This run uses the IHP SG13G2 PDK with a modified .lib file. The gates' delay, capacitance and power values were changed, so the results differ from those of the original IHP SG13G2. The other PDK files (.lef, .gds, wire RC) are unchanged.

===== config.mk =====
export PLATFORM = ihp-sg13g2
export DESIGN_NAME = fifo_out
export DESIGN_NICKNAME = d
export VERILOG_FILES = /design/src/rtl/aes_fifo_pkg.sv /design/src/rtl/fifo_out.sv
export SDC_FILE = /design/constraint.sdc
export NUM_CORES = 1
export LEC_CHECK = 0
export BUFFER_PORTS_ARGS = -buffer_cell sg13g2_buf_2
export CORE_ASPECT_RATIO = 0.75
export CORE_UTILIZATION = 40
export CTS_BUF_LIST = sg13g2_buf_8
export DETAILED_ROUTE_END_ITERATION = 10
export LIB_FILES = /design/modified/sg13g2_stdcell_typ_1p20V_25C.lib
export PLACE_DENSITY = 0.69
export SLEW_MARGIN = 20
export SYNTH_ARGS = -nofsm -noshare
export SYNTH_HDL_FRONTEND = slang
export SYNTH_SLANG_ARGS = --single-unit
export TNS_END_PERCENT = 5

===== constraint.sdc =====
create_clock -name clk -period 2.2 [get_ports clk]
set_input_delay 0.66 -clock clk [delete_from_list [all_inputs] [get_ports clk]]
set_output_delay 0.66 -clock clk [all_outputs]
set_load 0.005 [all_outputs]

===== src/rtl/aes_fifo_pkg.sv =====
// Shared widths and types for the AES block FIFOs (32-bit host words, 128-bit blocks).
package aes_fifo_pkg;

  localparam int WORD_W          = 32;
  localparam int BLOCK_W         = 128;
  localparam int WORDS_PER_BLOCK = BLOCK_W / WORD_W;

  typedef logic [WORD_W-1:0]  word_t;
  typedef logic [BLOCK_W-1:0] block_t;

  // Word 0 is the most-significant word, matching the receive-side assembly order.
  function automatic word_t word_of(input block_t blk, input logic [1:0] idx);
    word_t w;
    case (idx)
      2'd0:    w = blk[127:96];
      2'd1:    w = blk[95:64];
      2'd2:    w = blk[63:32];
      default: w = blk[31:0];
    endcase
    return w;
  endfunction

endpackage


===== src/rtl/fifo_out.sv =====
// Transmit FIFO: stores whole 128-bit AES result blocks and serves them as
// 32-bit words, most-significant word first, with first-word-fall-through.
module fifo_out
  import aes_fifo_pkg::*;
#(
  parameter int DEPTH = 2,
  localparam int PTR_W = $clog2(DEPTH)
) (
  input  logic               clk,
  input  logic               n_rst,
  input  logic               write_en,
  input  logic [BLOCK_W-1:0] data_in,
  input  logic               read_en,
  output logic [WORD_W-1:0]  data_out,
  output logic               fifo_empty,
  output logic               fifo_full,
  output logic               overflow,
  output logic               underflow
);

  localparam int CNT_W = PTR_W + 1;
  localparam logic [CNT_W-1:0] FULL_CNT = CNT_W'(DEPTH);

  block_t           mem [DEPTH];
  logic [PTR_W-1:0] wr_ptr;
  logic [PTR_W-1:0] rd_ptr;
  logic [1:0]       word_sel;
  logic [CNT_W-1:0] count;

  logic wr_ok;
  logic rd_ok;
  logic rd_done;

  assign fifo_empty = (count == '0);
  assign fifo_full  = (count == FULL_CNT);

  // Handshake: write_en is a push request accepted only when !fifo_full before
  // the edge; read_en pops the head word only when !fifo_empty. Refused requests
  // are dropped and flagged for one cycle on overflow/underflow.
  assign wr_ok   = write_en && !fifo_full;
  assign rd_ok   = read_en && !fifo_empty;
  assign rd_done = rd_ok && (word_sel == 2'd3);

  always_comb begin
    data_out = '0;
    if (!fifo_empty) data_out = word_of(mem[rd_ptr], word_sel);
  end

  always_ff @(posedge clk) begin
    if (wr_ok) mem[wr_ptr] <= data_in;
  end

  always_ff @(posedge clk or negedge n_rst) begin
    if (!n_rst) begin
      wr_ptr    <= '0;
      rd_ptr    <= '0;
      word_sel  <= '0;
      count     <= '0;
      overflow  <= 1'b0;
      underflow <= 1'b0;
    end else begin
      overflow  <= write_en && fifo_full;
      underflow <= read_en && fifo_empty;

      if (wr_ok) wr_ptr <= wr_ptr + PTR_W'(1);

      if (rd_ok) word_sel <= word_sel + 2'd1;
      if (rd_done) rd_ptr <= rd_ptr + PTR_W'(1);

      // Count tracks blocks including a partially read head, so it only drops
      // when the last word of the head leaves.
      if (wr_ok && !rd_done)      count <= count + CNT_W'(1);
      else if (!wr_ok && rd_done) count <= count - CNT_W'(1);
    end
  end

endmodule

===== ihp-sg13g2_excerpts/config.mk =====
# Some lines of ihp-sg13g2/config.mk
# A value set with ?= is a default, which the design's own settings replace.
export DONT_USE_CELLS += \
sg13g2_lgcp_1 \
sg13g2_sighold \
sg13g2_slgcp_1 \
sg13g2_dfrbp_2
export IO_PLACER_V ?= Metal2
export IO_PLACER_H ?= Metal3
export MIN_ROUTING_LAYER    ?= Metal2
export MAX_ROUTING_LAYER    ?= Metal5

===== ihp-sg13g2_excerpts/tech.lef =====
# Some lines of ihp-sg13g2/lef/sg13g2_tech.lef
LAYER Metal1
  TYPE ROUTING ;
  DIRECTION HORIZONTAL ;
  PITCH 0.42 ;
  WIDTH 0.16 ;
END Metal1
LAYER Metal2
  TYPE ROUTING ;
  DIRECTION VERTICAL ;
  PITCH 0.48 ;
  WIDTH 0.20 ;
END Metal2
LAYER Metal3
  TYPE ROUTING ;
  DIRECTION HORIZONTAL ;
  PITCH 0.42 ;
  WIDTH 0.20 ;
END Metal3
LAYER Metal4
  TYPE ROUTING ;
  DIRECTION VERTICAL ;
  PITCH 0.48 ;
  WIDTH 0.20 ;
END Metal4
LAYER Metal5
  TYPE ROUTING ;
  DIRECTION HORIZONTAL ;
  PITCH 0.42 ;
  WIDTH 0.20 ;
END Metal5
# Some lines of ihp-sg13g2/lef/sg13g2_stdcell.lef
SITE CoreSite
  CLASS CORE ;
  SIZE 0.48 BY 3.78 ;
END CoreSite

===== ihp-sg13g2_excerpts/setRC.tcl =====
# Some lines of ihp-sg13g2/setRC.tcl
# Resistance in kohm and capacitance in pF, per um of wire. Final timing uses extracted values instead.
set_layer_rc -layer Metal2 -resistance 2.53519E-03 -capacitance 1.69121E-04
set_layer_rc -layer Metal3 -resistance 1.54329E-03 -capacitance 1.82832E-04
set_layer_rc -layer Metal4 -resistance 6.31424E-04 -capacitance 1.66454E-04
set_layer_rc -layer Metal5 -resistance 6.84051E-04 -capacitance 8.57431E-05
set_wire_rc -signal -resistance 2.07259E-03 -capacitance 1.73072E-04
set_wire_rc -clock -resistance 2.48603E-03 -capacitance 1.44812E-04

===== ihp-sg13g2_excerpts/modified/cells.lib =====
/* modified .lib (not the original values) */
/* An excerpt, not the whole library; the values are the modified ones that the flow read. It holds,
   for a selection of cell families, the type with the most instances after synthesis of run 1. Some
   cells of the worst setup path after layout of run 1 are included. Delay tables are given for some
   arcs of that path, cut to the rows and columns near its slews and loads. Where several tables fit
   an arc's edges, the slowest sets its delay; tables that set no delay on this path are left out.
   Further tables are examples, with their first few index points only. Everything else is left out.
   */
/* /design/modified/sg13g2_stdcell_typ_1p20V_25C.lib (modified) */
library (sg13g2_stdcell_typ_1p20V_25C) {
  delay_model : table_lookup;
  capacitive_load_unit (1,pf);
  leakage_power_unit : "1pW";
  time_unit : "1ns";
  voltage_unit : "1V";
  nom_voltage : 1.2;
  power_lut_template (POWER_7x7ds1) {
    variable_1 : input_transition_time;
    variable_2 : total_output_net_capacitance;
  }
  lu_table_template (TIMING_DELAY_7x7ds1) {
    variable_1 : input_net_transition;
    variable_2 : total_output_net_capacitance;
  }
  power_lut_template (passive_POWER_7x1ds1) {
    variable_1 : input_transition_time;
  }
  cell (sg13g2_a21oi_1) {
    area : 9.072;
    cell_leakage_power : 127.069;
    pin (Y) {
      direction : "output";
      function : "!((A1*A2)+B1)";
      timing () {
        related_pin : "A2";
        timing_sense : negative_unate;
        timing_type : combinational;
        cell_fall (TIMING_DELAY_7x7ds1) {
          index_1 ("0.0186, 0.0966");
          index_2 ("0.001, 0.0234");
          values ( \
            "0.0424146, 0.134096", \
            "0.0703494, 0.170316" \
          );
        }
      }
    }
    pin (A1) {
      direction : "input";
      capacitance : 0.00379754;
    }
    pin (A2) {
      direction : "input";
      capacitance : 0.00384236;
    }
    pin (B1) {
      direction : "input";
      capacitance : 0.00362665;
    }
  }
  cell (sg13g2_a221oi_1) {
    area : 14.5152;
    pin (Y) {
      direction : "output";
      function : "!((A1*A2)+(B1*B2)+C1)";
      timing () {
        related_pin : "C1";
        timing_sense : negative_unate;
        timing_type : combinational;
        when : "(!A1 * !A2 * B1 * !B2)";
        cell_rise (TIMING_DELAY_7x7ds1) {
          index_1 ("0.0186, 0.0966, 0.174");
          index_2 ("0.001, 0.0234, 0.039");
          values ( \
            "0.0590103, 0.221048, 0.331446", \
            "0.0865564, 0.252375, 0.363255", \
            "0.106013, 0.28348, 0.394248" \
          );
        }
      }
    }
    pin (A1) {
      direction : "input";
      capacitance : 0.00373785;
    }
    pin (A2) {
      direction : "input";
      capacitance : 0.00378311;
    }
    pin (B1) {
      direction : "input";
      capacitance : 0.00368491;
    }
    pin (B2) {
      direction : "input";
      capacitance : 0.00380594;
    }
    pin (C1) {
      direction : "input";
      capacitance : 0.00359843;
    }
  }
  cell (sg13g2_and2_1) {
    area : 9.072;
    cell_leakage_power : 89.4465;
    pin (X) {
      direction : "output";
      function : "(A*B)";
      timing () {
        related_pin : "A";
        timing_sense : positive_unate;
        timing_type : combinational;
        cell_rise (TIMING_DELAY_7x7ds1) {
          index_1 ("0.0186, 0.0966, 0.174");
          index_2 ("0.001, 0.0234, 0.039");
          values ( \
            "0.100772, 0.205325, 0.271753", \
            "0.149701, 0.255732, 0.322045", \
            "0.181809, 0.289096, 0.355753" \
          );
        }
      }
    }
    pin (A) {
      direction : "input";
      capacitance : 0.00294937;
    }
    pin (B) {
      direction : "input";
      capacitance : 0.0029419;
    }
  }
  cell (sg13g2_buf_1) {
    area : 7.2576;
    cell_leakage_power : 107.007;
    pin (X) {
      direction : "output";
      function : "A";
    }
    pin (A) {
      direction : "input";
      capacitance : 0.00237656;
    }
  }
  cell (sg13g2_buf_2) {
    area : 9.072;
    pin (X) {
      direction : "output";
      function : "A";
      timing () {
        related_pin : "A";
        timing_sense : positive_unate;
        timing_type : combinational;
        cell_rise (TIMING_DELAY_7x7ds1) {
          index_1 ("0.0186, 0.0966");
          index_2 ("0.001, 0.0468, 0.078");
          values ( \
            "0.0538256, 0.121154, 0.163168", \
            "0.0897681, 0.158134, 0.200102" \
          );
        }
      }
    }
    pin (A) {
      direction : "input";
      capacitance : 0.00275022;
    }
  }
  cell (sg13g2_buf_4) {
    area : 14.5152;
    pin (X) {
      direction : "output";
      function : "A";
      timing () {
        related_pin : "A";
        timing_sense : positive_unate;
        timing_type : combinational;
        cell_rise (TIMING_DELAY_7x7ds1) {
          index_1 ("0.0966, 0.174, 0.3294");
          index_2 ("0.001, 0.0936, 0.156");
          values ( \
            "0.10806, 0.18178, 0.223821", \
            "0.136386, 0.212481, 0.25436", \
            "0.178575, 0.259821, 0.30064" \
          );
        }
      }
    }
    pin (A) {
      direction : "input";
      capacitance : 0.00388726;
    }
  }
  cell (sg13g2_dfrbpq_1) {
    area : 48.9888;
    cell_leakage_power : 536.042;
    pin (Q) {
      direction : "output";
      function : "IQ";
    }
    pin (CLK) {
      direction : "input";
      capacitance : 0.00254811;
      internal_power () {
        rise_power (passive_POWER_7x1ds1) {
          index_1 ("0.0186, 0.0966, 0.174");
          values ( \
            "0.00883744, 0.0085284, 0.00854952" \
          );
        }
      }
    }
    pin (D) {
      direction : "input";
      capacitance : 0.00130605;
    }
    pin (RESET_B) {
      direction : "input";
      capacitance : 0.00467973;
    }
    ff (IQ,IQN) {
      clear : "RESET_B'";
      clocked_on : "CLK";
      next_state : "D";
    }
  }
  cell (sg13g2_dfrbpq_2) {
    area : 50.8032;
    pin (Q) {
      direction : "output";
      function : "IQ";
      timing () {
        related_pin : "CLK";
        timing_sense : non_unate;
        timing_type : rising_edge;
        cell_rise (TIMING_DELAY_7x7ds1) {
          index_1 ("0.0186, 0.0966");
          index_2 ("0.001, 0.0468");
          values ( \
            "0.172503, 0.246422", \
            "0.211179, 0.285089" \
          );
        }
      }
    }
    pin (CLK) {
      direction : "input";
      capacitance : 0.00255674;
    }
    pin (D) {
      direction : "input";
      capacitance : 0.00130942;
    }
    pin (RESET_B) {
      direction : "input";
      capacitance : 0.00472026;
    }
    ff (IQ,IQN) {
      clear : "RESET_B'";
      clocked_on : "CLK";
      next_state : "D";
    }
  }
  cell (sg13g2_inv_1) {
    area : 5.4432;
    cell_leakage_power : 57.9629;
    pin (Y) {
      direction : "output";
      function : "!(A)";
      timing () {
        related_pin : "A";
        timing_sense : negative_unate;
        timing_type : combinational;
        cell_rise (TIMING_DELAY_7x7ds1) {
          index_1 ("0.0186, 0.0966");
          index_2 ("0.001, 0.0234");
          values ( \
            "0.0207703, 0.0857459", \
            "0.0402317, 0.128653" \
          );
        }
      }
    }
    pin (A) {
      direction : "input";
      capacitance : 0.00349829;
    }
  }
  cell (sg13g2_mux2_1) {
    area : 18.144;
    cell_leakage_power : 327.631;
    pin (X) {
      direction : "output";
      function : "(!S*A0)+(S*A1)";
      timing () {
        related_pin : "A0";
        timing_sense : positive_unate;
        timing_type : combinational;
        cell_rise (TIMING_DELAY_7x7ds1) {
          index_1 ("0.0186, 0.0966");
          index_2 ("0.001, 0.0234, 0.039");
          values ( \
            "0.0723191, 0.136964, 0.177597", \
            "0.104828, 0.169777, 0.210499" \
          );
        }
      }
      internal_power () {
        related_pin : "S";
        rise_power (POWER_7x7ds1) {
          index_1 ("0.0186, 0.0966, 0.174");
          index_2 ("0.001, 0.0234, 0.039");
          values ( \
            "0.00916754, 0.00955194, 0.00957972", \
            "0.00907528, 0.0094402, 0.00949918", \
            "0.00904377, 0.00933718, 0.00939939" \
          );
        }
      }
    }
    pin (A0) {
      direction : "input";
      capacitance : 0.00311422;
    }
    pin (A1) {
      direction : "input";
      capacitance : 0.00323076;
    }
    pin (S) {
      direction : "input";
      capacitance : 0.00565635;
    }
  }
  cell (sg13g2_nand3_1) {
    area : 9.072;
    cell_leakage_power : 79.3382;
    pin (Y) {
      direction : "output";
      function : "!(A*B*C)";
    }
    pin (A) {
      direction : "input";
      capacitance : 0.00287977;
    }
    pin (B) {
      direction : "input";
      capacitance : 0.00300949;
    }
    pin (C) {
      direction : "input";
      capacitance : 0.00297917;
    }
  }
  cell (sg13g2_nand3b_1) {
    area : 12.7008;
    pin (Y) {
      direction : "output";
      function : "!(!A_N*B*C)";
      timing () {
        related_pin : "A_N";
        timing_sense : positive_unate;
        timing_type : combinational;
        cell_rise (TIMING_DELAY_7x7ds1) {
          index_1 ("0.0186, 0.0966");
          index_2 ("0.001, 0.0234");
          values ( \
            "0.0960888, 0.209125", \
            "0.154607, 0.268751" \
          );
        }
      }
    }
    pin (A_N) {
      direction : "input";
      capacitance : 0.00222256;
    }
    pin (B) {
      direction : "input";
      capacitance : 0.00297309;
    }
    pin (C) {
      direction : "input";
      capacitance : 0.00298984;
    }
  }
  cell (sg13g2_nor2_1) {
    area : 7.2576;
    cell_leakage_power : 66.3388;
    pin (Y) {
      direction : "output";
      function : "!(A+B)";
      internal_power () {
        related_pin : "B";
        rise_power (POWER_7x7ds1) {
          index_1 ("0.0186, 0.0966, 0.174");
          index_2 ("0.001, 0.0234, 0.039");
          values ( \
            "0.00199674, 0.00237021, 0.00237245", \
            "0.00192217, 0.00214379, 0.00217554", \
            "0.00205991, 0.00212402, 0.00214104" \
          );
        }
      }
    }
    pin (A) {
      direction : "input";
      capacitance : 0.00334475;
    }
    pin (B) {
      direction : "input";
      capacitance : 0.00321097;
    }
  }
  cell (sg13g2_nor2_2) {
    area : 10.8864;
    pin (Y) {
      direction : "output";
      function : "!(A+B)";
      timing () {
        related_pin : "B";
        timing_sense : negative_unate;
        timing_type : combinational;
        cell_fall (TIMING_DELAY_7x7ds1) {
          index_1 ("0.0966, 0.174, 0.3294");
          index_2 ("0.001, 0.0234");
          values ( \
            "0.0614269, 0.138409", \
            "0.0772451, 0.179454", \
            "0.096319, 0.239063" \
          );
        }
      }
    }
    pin (A) {
      direction : "input";
      capacitance : 0.00638365;
    }
    pin (B) {
      direction : "input";
      capacitance : 0.00616475;
    }
  }
  cell (sg13g2_o21ai_1) {
    area : 9.072;
    cell_leakage_power : 120.308;
    pin (Y) {
      direction : "output";
      function : "!((A1+A2)*B1)";
      timing () {
        related_pin : "A1";
        timing_sense : negative_unate;
        timing_type : combinational;
        cell_rise (TIMING_DELAY_7x7ds1) {
          index_1 ("0.0186, 0.0966");
          index_2 ("0.001, 0.0234");
          values ( \
            "0.0995938, 0.333204", \
            "0.142069, 0.381488" \
          );
        }
      }
    }
    pin (A1) {
      direction : "input";
      capacitance : 0.00330412;
    }
    pin (A2) {
      direction : "input";
      capacitance : 0.00327379;
    }
    pin (B1) {
      direction : "input";
      capacitance : 0.00314544;
    }
  }
  cell (sg13g2_tiehi) {
    area : 7.2576;
    cell_leakage_power : 66.1954;
    pin (L_HI) {
      direction : "output";
      function : "1";
    }
  }
  cell (sg13g2_xnor2_1) {
    area : 14.5152;
    cell_leakage_power : 212.296;
    pin (Y) {
      direction : "output";
      function : "!(A^B)";
      timing () {
        related_pin : "A";
        timing_sense : non_unate;
        timing_type : combinational;
        cell_rise (TIMING_DELAY_7x7ds1) {
          index_1 ("0.0186, 0.0966, 0.174");
          index_2 ("0.001, 0.0234, 0.039");
          values ( \
            "0.0848579, 0.290807, 0.431101", \
            "0.127823, 0.340989, 0.481851", \
            "0.154514, 0.384333, 0.526411" \
          );
        }
      }
    }
    pin (A) {
      direction : "input";
      capacitance : 0.00657749;
    }
    pin (B) {
      direction : "input";
      capacitance : 0.00595332;
    }
  }
}

Results with the modified .lib:
# Cells and area after synthesis of run 1, for the excerpt's cell types
# synth_cells_by_type
cell	count	total_area_um2
mux2_1	288	5225.5
dfrbpq_1	264	12933.0
nor2_1	46	333.8
a21oi_1	35	317.5
a221oi_1	32	464.5
nand3_1	28	254.0
nor2_2	23	250.4
buf_1	22	159.7
buf_4	14	203.2
buf_2	14	127.0
nand3b_1	7	88.9
xnor2_1	3	43.5
o21ai_1	3	27.2
inv_1	3	16.3
and2_1	2	18.1
tiehi	1	7.3
other types (10)	59	1741.8
all cells	844	22211.9

# Worst setup path after layout of run 1, arc by arc
# Loads are pin plus wire capacitance. Wire resistance can move a delay away from a plain table lookup.
# layout_launch
kind	register to output
launch_clk_at_ns	0.2746
# layout_arcs
cell	arc	edge_in_out	input_wire_delay_ns	input_transition_ns	output_load_pF	arc_delay_ns	out_arrival_ns
dfrbpq_2	CLK->Q	rise->rise	0.0000	0.0332	0.0435	0.2478	0.5225
buf_4	A->X	rise->rise	0.0004	0.1009	0.0517	0.1495	0.6724
buf_2	A->X	rise->rise	0.0001	0.0652	0.0421	0.1354	0.8080
nand3b_1	A_N->Y	rise->rise	0.0011	0.0912	0.0063	0.1774	0.9864
a21oi_1	A2->Y	rise->fall	0.0000	0.0834	0.0051	0.0836	1.0701
a221oi_1	C1->Y	fall->rise	0.0000	0.0529	0.0149	0.1723	1.2425
nor2_2	B->Y	rise->fall	0.0003	0.2363	0.0073	0.1180	1.3607
buf_2	A->X	fall->fall	0.0001	0.0846	0.0085	0.0979	1.4588
# layout_capture
arrival_ns	1.4589
required_time_ns	1.5400
path_slack_ns	0.0811

Results with the modified .lib:
==> results of run 1 <==
## worst max-delay path by stage
stage / end / slack [ns] / depth (start not counted)
after detailed placement: data_out[3] / 0.07 / 7
final: data_out[9] / 0.08 / 7
after CTS: data_out[12] / -0.03 / 7
after global routing: data_out[9] / -0.04 / 7
after floorplan: data_out[12] / 0.48 / 6
after global placement: data_out[14] / 0.11 / 7
## cells in the final DEF, fill, tap and decap left out
cell type  netlist  final
nand2b_2         1      1
inv_1            3      4
nand2_2          2      2
buf_2           14    197
buf_4           14     17
xnor2_1          3      3
dfrbpq_1       264    262
a21oi_1         35     35
nand3_1         28     28
buf_1           22     76
mux2_1         288    288
tiehi            1    256
dfrbpq_2         0      2
and2_1           2      2
nor3_2           2      2
nand3b_1         7      7
inv_2            0      1
nor2b_1          1      1
o21ai_1          3      3
buf_8           17     62
nor3_1           1      1
a221oi_1        32     32
xor2_1           1      1
nor2_1          46     40
and3_1           1      1
mux4_1          32     32
nor2_2          23     29
inv_4            0      1
nand2_1          1      1
## repair_timing
| item | CTS | global route |
|---|---|---|
| setup buffers | 2 | 8 |
| gates resized for setup | 22 | 32 |
| pin swaps | 6 | 11 |
| setup endpoints to repair | 32 | 32 |
## cell usage after synthesis, drive strengths merged (7+ instances only)
| cell | n | share of area |
|---|---|---|
| mux4 | 32 | 0.055 |
| nand3 | 28 | 0.011 |
| dfrbpq | 264 | 0.58 |
| mux2 | 288 | 0.24 |
| a221oi | 32 | 0.021 |
| buf | 67 | 0.040 |
| nor2 | 69 | 0.026 |
| a21oi | 35 | 0.014 |
| nand3b | 7 | 0.0040 |
## power groups by stage
| stage | Combinational (mW) | Clock [mW] | Sequential [mW] |
|---|---|---|---|
| after global routing | 7.23 | 2.54 | 8.96 |
| after global placement | 6.39 | 0 | 8.78 |
| after CTS | 6.56 | 2.37 | 8.78 |
| after detailed placement | 6.45 | 0 | 8.82 |
| after floorplan | 4.91 | 0 | 8.46 |
| final | 6.62 | 2.32 | 8.75 |
## sequential cells by signal (all words and copies together), names as in the netlist
name	count
count	2
mem	256
overflow	1
rd_ptr	1
underflow	1
word_sel	2
wr_ptr	1
## routing by layer
metal / track usage / up-vias / part of all wire
Metal1: - / 4176 / -
Metal2: 0.1596 / 3431 / 0.49
Metal3: 0.1391 / 56 / 0.50
Metal4: 0 / 0 / 0.0063
Metal5: 0 / - / 0
## layout make-up
type                       instances  area share
sequential                       264      0.4744
multi-input combinational        509      0.3075
tie                              256     0.06813
inverter                           3   0.0006654
clock inverter                     3   0.0007985
clock buffer                      49     0.04238
timing repair buffer             303      0.1061
## logic make-up (layout without fill, tap and decap cells)
group | after synthesis | after routing | synth area share
compound gates | 70 | 70 | 0.03643
xor+xnor | 4 | 4 | 0.002614
mux | 320 | 320 | 0.2901
other cells | 1 | 256 | 0.0003267
flops | 264 | 264 | 0.5823
buf+inv | 70 | 358 | 0.04084
simple gates | 115 | 115 | 0.04738
## stage by stage
step / hold WS [ns] / cells / instance area, sq um / power [mW]
floorplan: 0.2985 / 1099 / 24060 / 13.37
global placement: 0.3086 / 1325 / 25780 / 15.18
detailed placement: 0.3090 / 1325 / 25780 / 15.27
CTS: 0.3195 / 1379 / 27070 / 17.72
global route: 0.3243 / 1387 / 27270 / 18.73
finish: 0.3157 / 1387 / 27270 / 17.69
==> results.toml, run 1 <==
[synth]
synth_warnings = 1
synth_area_sq_mm = 0.02221
synth_cells = 844
synth_seq_cells = 264
syn_avg_cell_area_sq_um = 26.32
yosysSeqAreaShare = 0.5823
synth_ff_type = "dfrbpq_1"
ys_types = 26

[cells_and_area]
filler_cell_count = 2986
multi_input_area_sq_mm = 0.008386
nets = 1512
post-route-util = 0.5010
seq_area_sq_mm = 0.01294
drive_gt1_frac = 0.2264
diodes = 0
area_growth_pct = 22.77

[floorplanning]
num_rows = 53
dieWidth_um = 307.1
fp.dieH_um = 239.1
start_util = 0.4081
io_pins = 168
n_tap_cell = 0
core_sq_mm = 0.05443
die_area_sq_mm = 0.07342

[detailed_routing]
drt-initial-drc-count = 209
ant_nets = 0
route.vias.total = 7663
wl_metal3_um = 21080
dr.pass1.iters = 4
drt-vias-per-instance = 5.525
wl_per_cell_um = 30.37
wl_metal2_um = 20780
remaining_drc_errors = 0
wl_metal4_um = 264
wl_um = 42130

[timing]
fin_ws_ns = 0.08109
finalHoldViolations = 0
rsz0062_at_grt = "yes"
slew_viol_final = 0
drv_fanout = 0
period_needed_ns = 2.119
tightestPinTransition_ns = 0.2762
fmax_mhz = 471.9
final.period_utilization = 0.9631
relSlewSlack = 0.8899
skew_ns = 0.007631
setup_viol = 0
setup_tns_ns = 0

[clock_network]
htreeDepth = 3
max-clock-path-buffers = 3
cts_sinks = 264
worstSkewPairLatency_ns = 0.27
cts_inserted_buffers = 43
cts_hold_buf = 0
path_clk_slew_ns = 0.03
cts_tree = "built"
cts-root-buf = "buf_8"

[grt]
grt_pass1_wl_um = 63550
grt_pass1_vias = 8735
grt_max_degree = 9
globalRouteOverflowTotal = 0
grt_usage = 0.07443
antenna_found_initial = 0

[setup_path]
crit_type = "reg2out"
cp_common_cell = "buf_2"
startpoint = "word_sel[0]"
crit_path_end_kind = "output port"
start_kind = "register"
cp.required_ns = 1.54
critPathTopFamily = "buffers and inverters"
worst_path_max_delay_cell = "dfrbpq_2"
cp_cell_sequence = "buf_4, buf_2, nand3b_1, a21oi_1, a221oi_1, nor2_2, buf_2"
crit_arrival_ns = 1.46
timing.rr.end = "mem[0][44]"
rr_startpoint = "count[0]"
rrSetupSlack_ns = 0.48
critPathMaxStageDelay_ns = 0.25
cp_max_fo = 7
reg2regPathDepth = 8
path_buf_inv = 3

[placement]
portBuffers = 167
post-dp-hpwl_um = 33070
place_ws_ns = 0.07245
place_congestion = 0.5214

[power_and_ir_drop]
ir_drop_mv = 12.41
pwr-share-seq = 0.495
p_int_mw = 12.63
p_sw_frac = 0.2861
leakage_nw = 2126
pwr-share-comb = 0.374
power.density_mw_per_mm2 = 648.6
clkPwrFrac = 0.131
p_sw_mw = 5.060

[worst_hold_path]
holdPathStages = 1
hold-path-endpoint = "mem[1][75]"
hp-class = "reg2reg"
worstHoldStart = "mem[1][75]"

[run]
cap_violations = 0

[outcome]
status = "finished, final reports clean"
Power figures use the tool's default switching activity.
==> run 2, diff against run 1 <==
Settings changed: CORE_ASPECT_RATIO 0.75 to 0.5, CTS_BUF_LIST sg13g2_buf_8 to sg13g2_buf_2 sg13g2_buf_4 sg13g2_buf_8.
Results with the modified .lib:
==> results.toml, run 2 (synthesis gave the netlist of run 1 again) <==
[cells_and_area]
diodes = 0
regMostFlops = "mem"
layout_commonest_cell = "mux2_1"
final_cell_mix = "288 x mux2_1, 259 x dfrbpq_1, 256 x tiehi"
area_growth_pct = 22.30
top_regs = "mem x256, count x2, word_sel x2"
nets = 1501
final_cells = 1374
drive_gt1_frac = 0.2300
largest_register_ffs = 256
design_area_sq_mm = 0.02717

[clock_network]
cts-root-buf = "buf_8"
cts_inserted_buffers = 42
htreeDepth = 3
path_clk_slew_ns = 0.03
cts_tree = "built"
max-clock-path-buffers = 3
worstSkewPairLatency_ns = 0.28
cts_sinks = 264

[setup_path]
critPathTopFamily = "buffers and inverters"
crit_path_end_kind = "output port"
worst_path_max_delay_cell = "mux4_1"
cp_max_fo = 8
cp.required_ns = 1.54
cp_cell_sequence = "buf_8, buf_2, buf_1, mux4_1, nor2_1, nor2_2, buf_2"
path_buf_inv = 4
cp_common_cell = "buf_2"
critPathMaxStageDelay_ns = 0.23
crit_type = "reg2out"
start_kind = "register"
crit_arrival_ns = 1.44

[floorplanning]
die_area_sq_mm = 0.07425
n_tap_cell = 0
core_sq_mm = 0.05407
io_pins = 168
fp.dieH_um = 201.6
num_rows = 43
dieWidth_um = 368.3
start_util = 0.4108

[timing]
rsz0062_at_grt = "yes"
setup_viol = 0
final.period_utilization = 0.9532
fmax_mhz = 476.9
finalHoldViolations = 0
tightestPinTransition_ns = 0.3618
drv_fanout = 0
relSlewSlack = 0.8557
skew_ns = 0.006397
period_needed_ns = 2.097
slew_viol_final = 0

[grt]
grt_usage = 0.07404
globalRouteOverflowTotal = 0
antenna_found_initial = 0
grt_pass1_wl_um = 64920
grt_max_degree = 9
grt_pass1_vias = 8640

[power_and_ir_drop]
ir_drop_mv = 9.109
power.density_mw_per_mm2 = 650.5
leakage_nw = 2113

[placement]
place_congestion = 0.4556
post-dp-hpwl_um = 33940
placed_area_sq_mm = 0.02574
portBuffers = 167
dp.cells = 1315

[detailed_routing]
drt-vias-per-instance = 5.676
drt-initial-drc-count = 347
wl_um = 42710
wl_per_cell_um = 31.08
route.vias.total = 7799
remaining_drc_errors = 0
dr.pass1.iters = 4
ant_nets = 0

[outcome]
status = "finished, final reports clean"

[worst_hold_path]
hp-class = "reg2reg"

[run]
cap_violations = 0
==> run 2: cell type report <==
class / instances / area, sq um
clock buffers: 49 / 1156
tie cells: 256 / 1858
fillers: 2926 / 26900
flip-flops and latches: 264 / 12940
multi-input cells: 509 / 8383
repair buffers: 293 / 2811
inverters: 3 / 16.33
==> run 2: worst register-to-register path, stage delays in order, from the launching register on <==
cell,delay (ns)
dfrbpq_2,0.21
nand2b_2,0.19
nand2_2,0.13
nor2_1,0.20
buf_4,0.19
buf_2,0.17
buf_1,0.17
mux2_1,0.17
==> run 2: through the flow <==
| step | power (mW) | hold slack [ns] | TNS, ns | worst slack (ns) | utilization |
|---|---|---|---|---|---|
| 6_report | 17.67 | 0.3169 | 0 | 0.1030 | 0.5024 |
| 4_1_cts | 17.69 | 0.3196 | -0.001170 | -0.001170 | 0.4988 |
| 3_5_place_dp | 15.31 | 0.3090 | 0 | 0.1606 | 0.4760 |
| 3_3_place_gp | 15.12 | 0.3083 | 0 | 0.1905 | 0.4760 |
| 2_1_floorplan | 13.37 | 0.2985 | 0 | 0.4777 | - |
| 5_1_grt | 18.65 | 0.3246 | -0.08965 | -0.01928 | 0.5024 |
==> run 2: path summary, 6_finish.rpt <==
check / to / slack (ns) / cells past startpoint / startpoint
worst max-delay path: data_out[12] / 0.10 / 7 / word_sel[1]
worst min-delay path: mem[0][68] / 0.32 / 1 / mem[0][68]
worst max register to register: mem[0][87] / 0.64 / 7 / count[0]
worst min register to register: mem[0][68] / 0.32 / 1 / mem[0][68]
max in group asynchronous: count[0] / 1.53 / 1 / n_rst
min in group asynchronous: word_sel[0] / 0.65 / 1 / n_rst
==> run 2: per-layer routing <==
metal | GRT usage | wire (um) | share of wire
Metal4 | 0 | 518 | 0.012
Metal2 | 0.2013 | 25890 | 0.61
Metal5 | 0 | 14 | 0.00033
Metal3 | 0.1049 | 16280 | 0.38
==> run 2: where the power goes <==
| part | internal [mW] | switching [mW] |
|---|---|---|
| clock | 1.10 | 1.17 |
| combinational | 3.64 | 2.97 |
| sequential | 7.86 | 0.925 |
==> run 2: what timing repair did <==
action / CTS / global route
gates resized for setup: 18 / 25
setup endpoints to repair: 32 / 30
setup buffers: 1 / 9
pin swaps: 2 / 12
hold buffers: 0 / 0
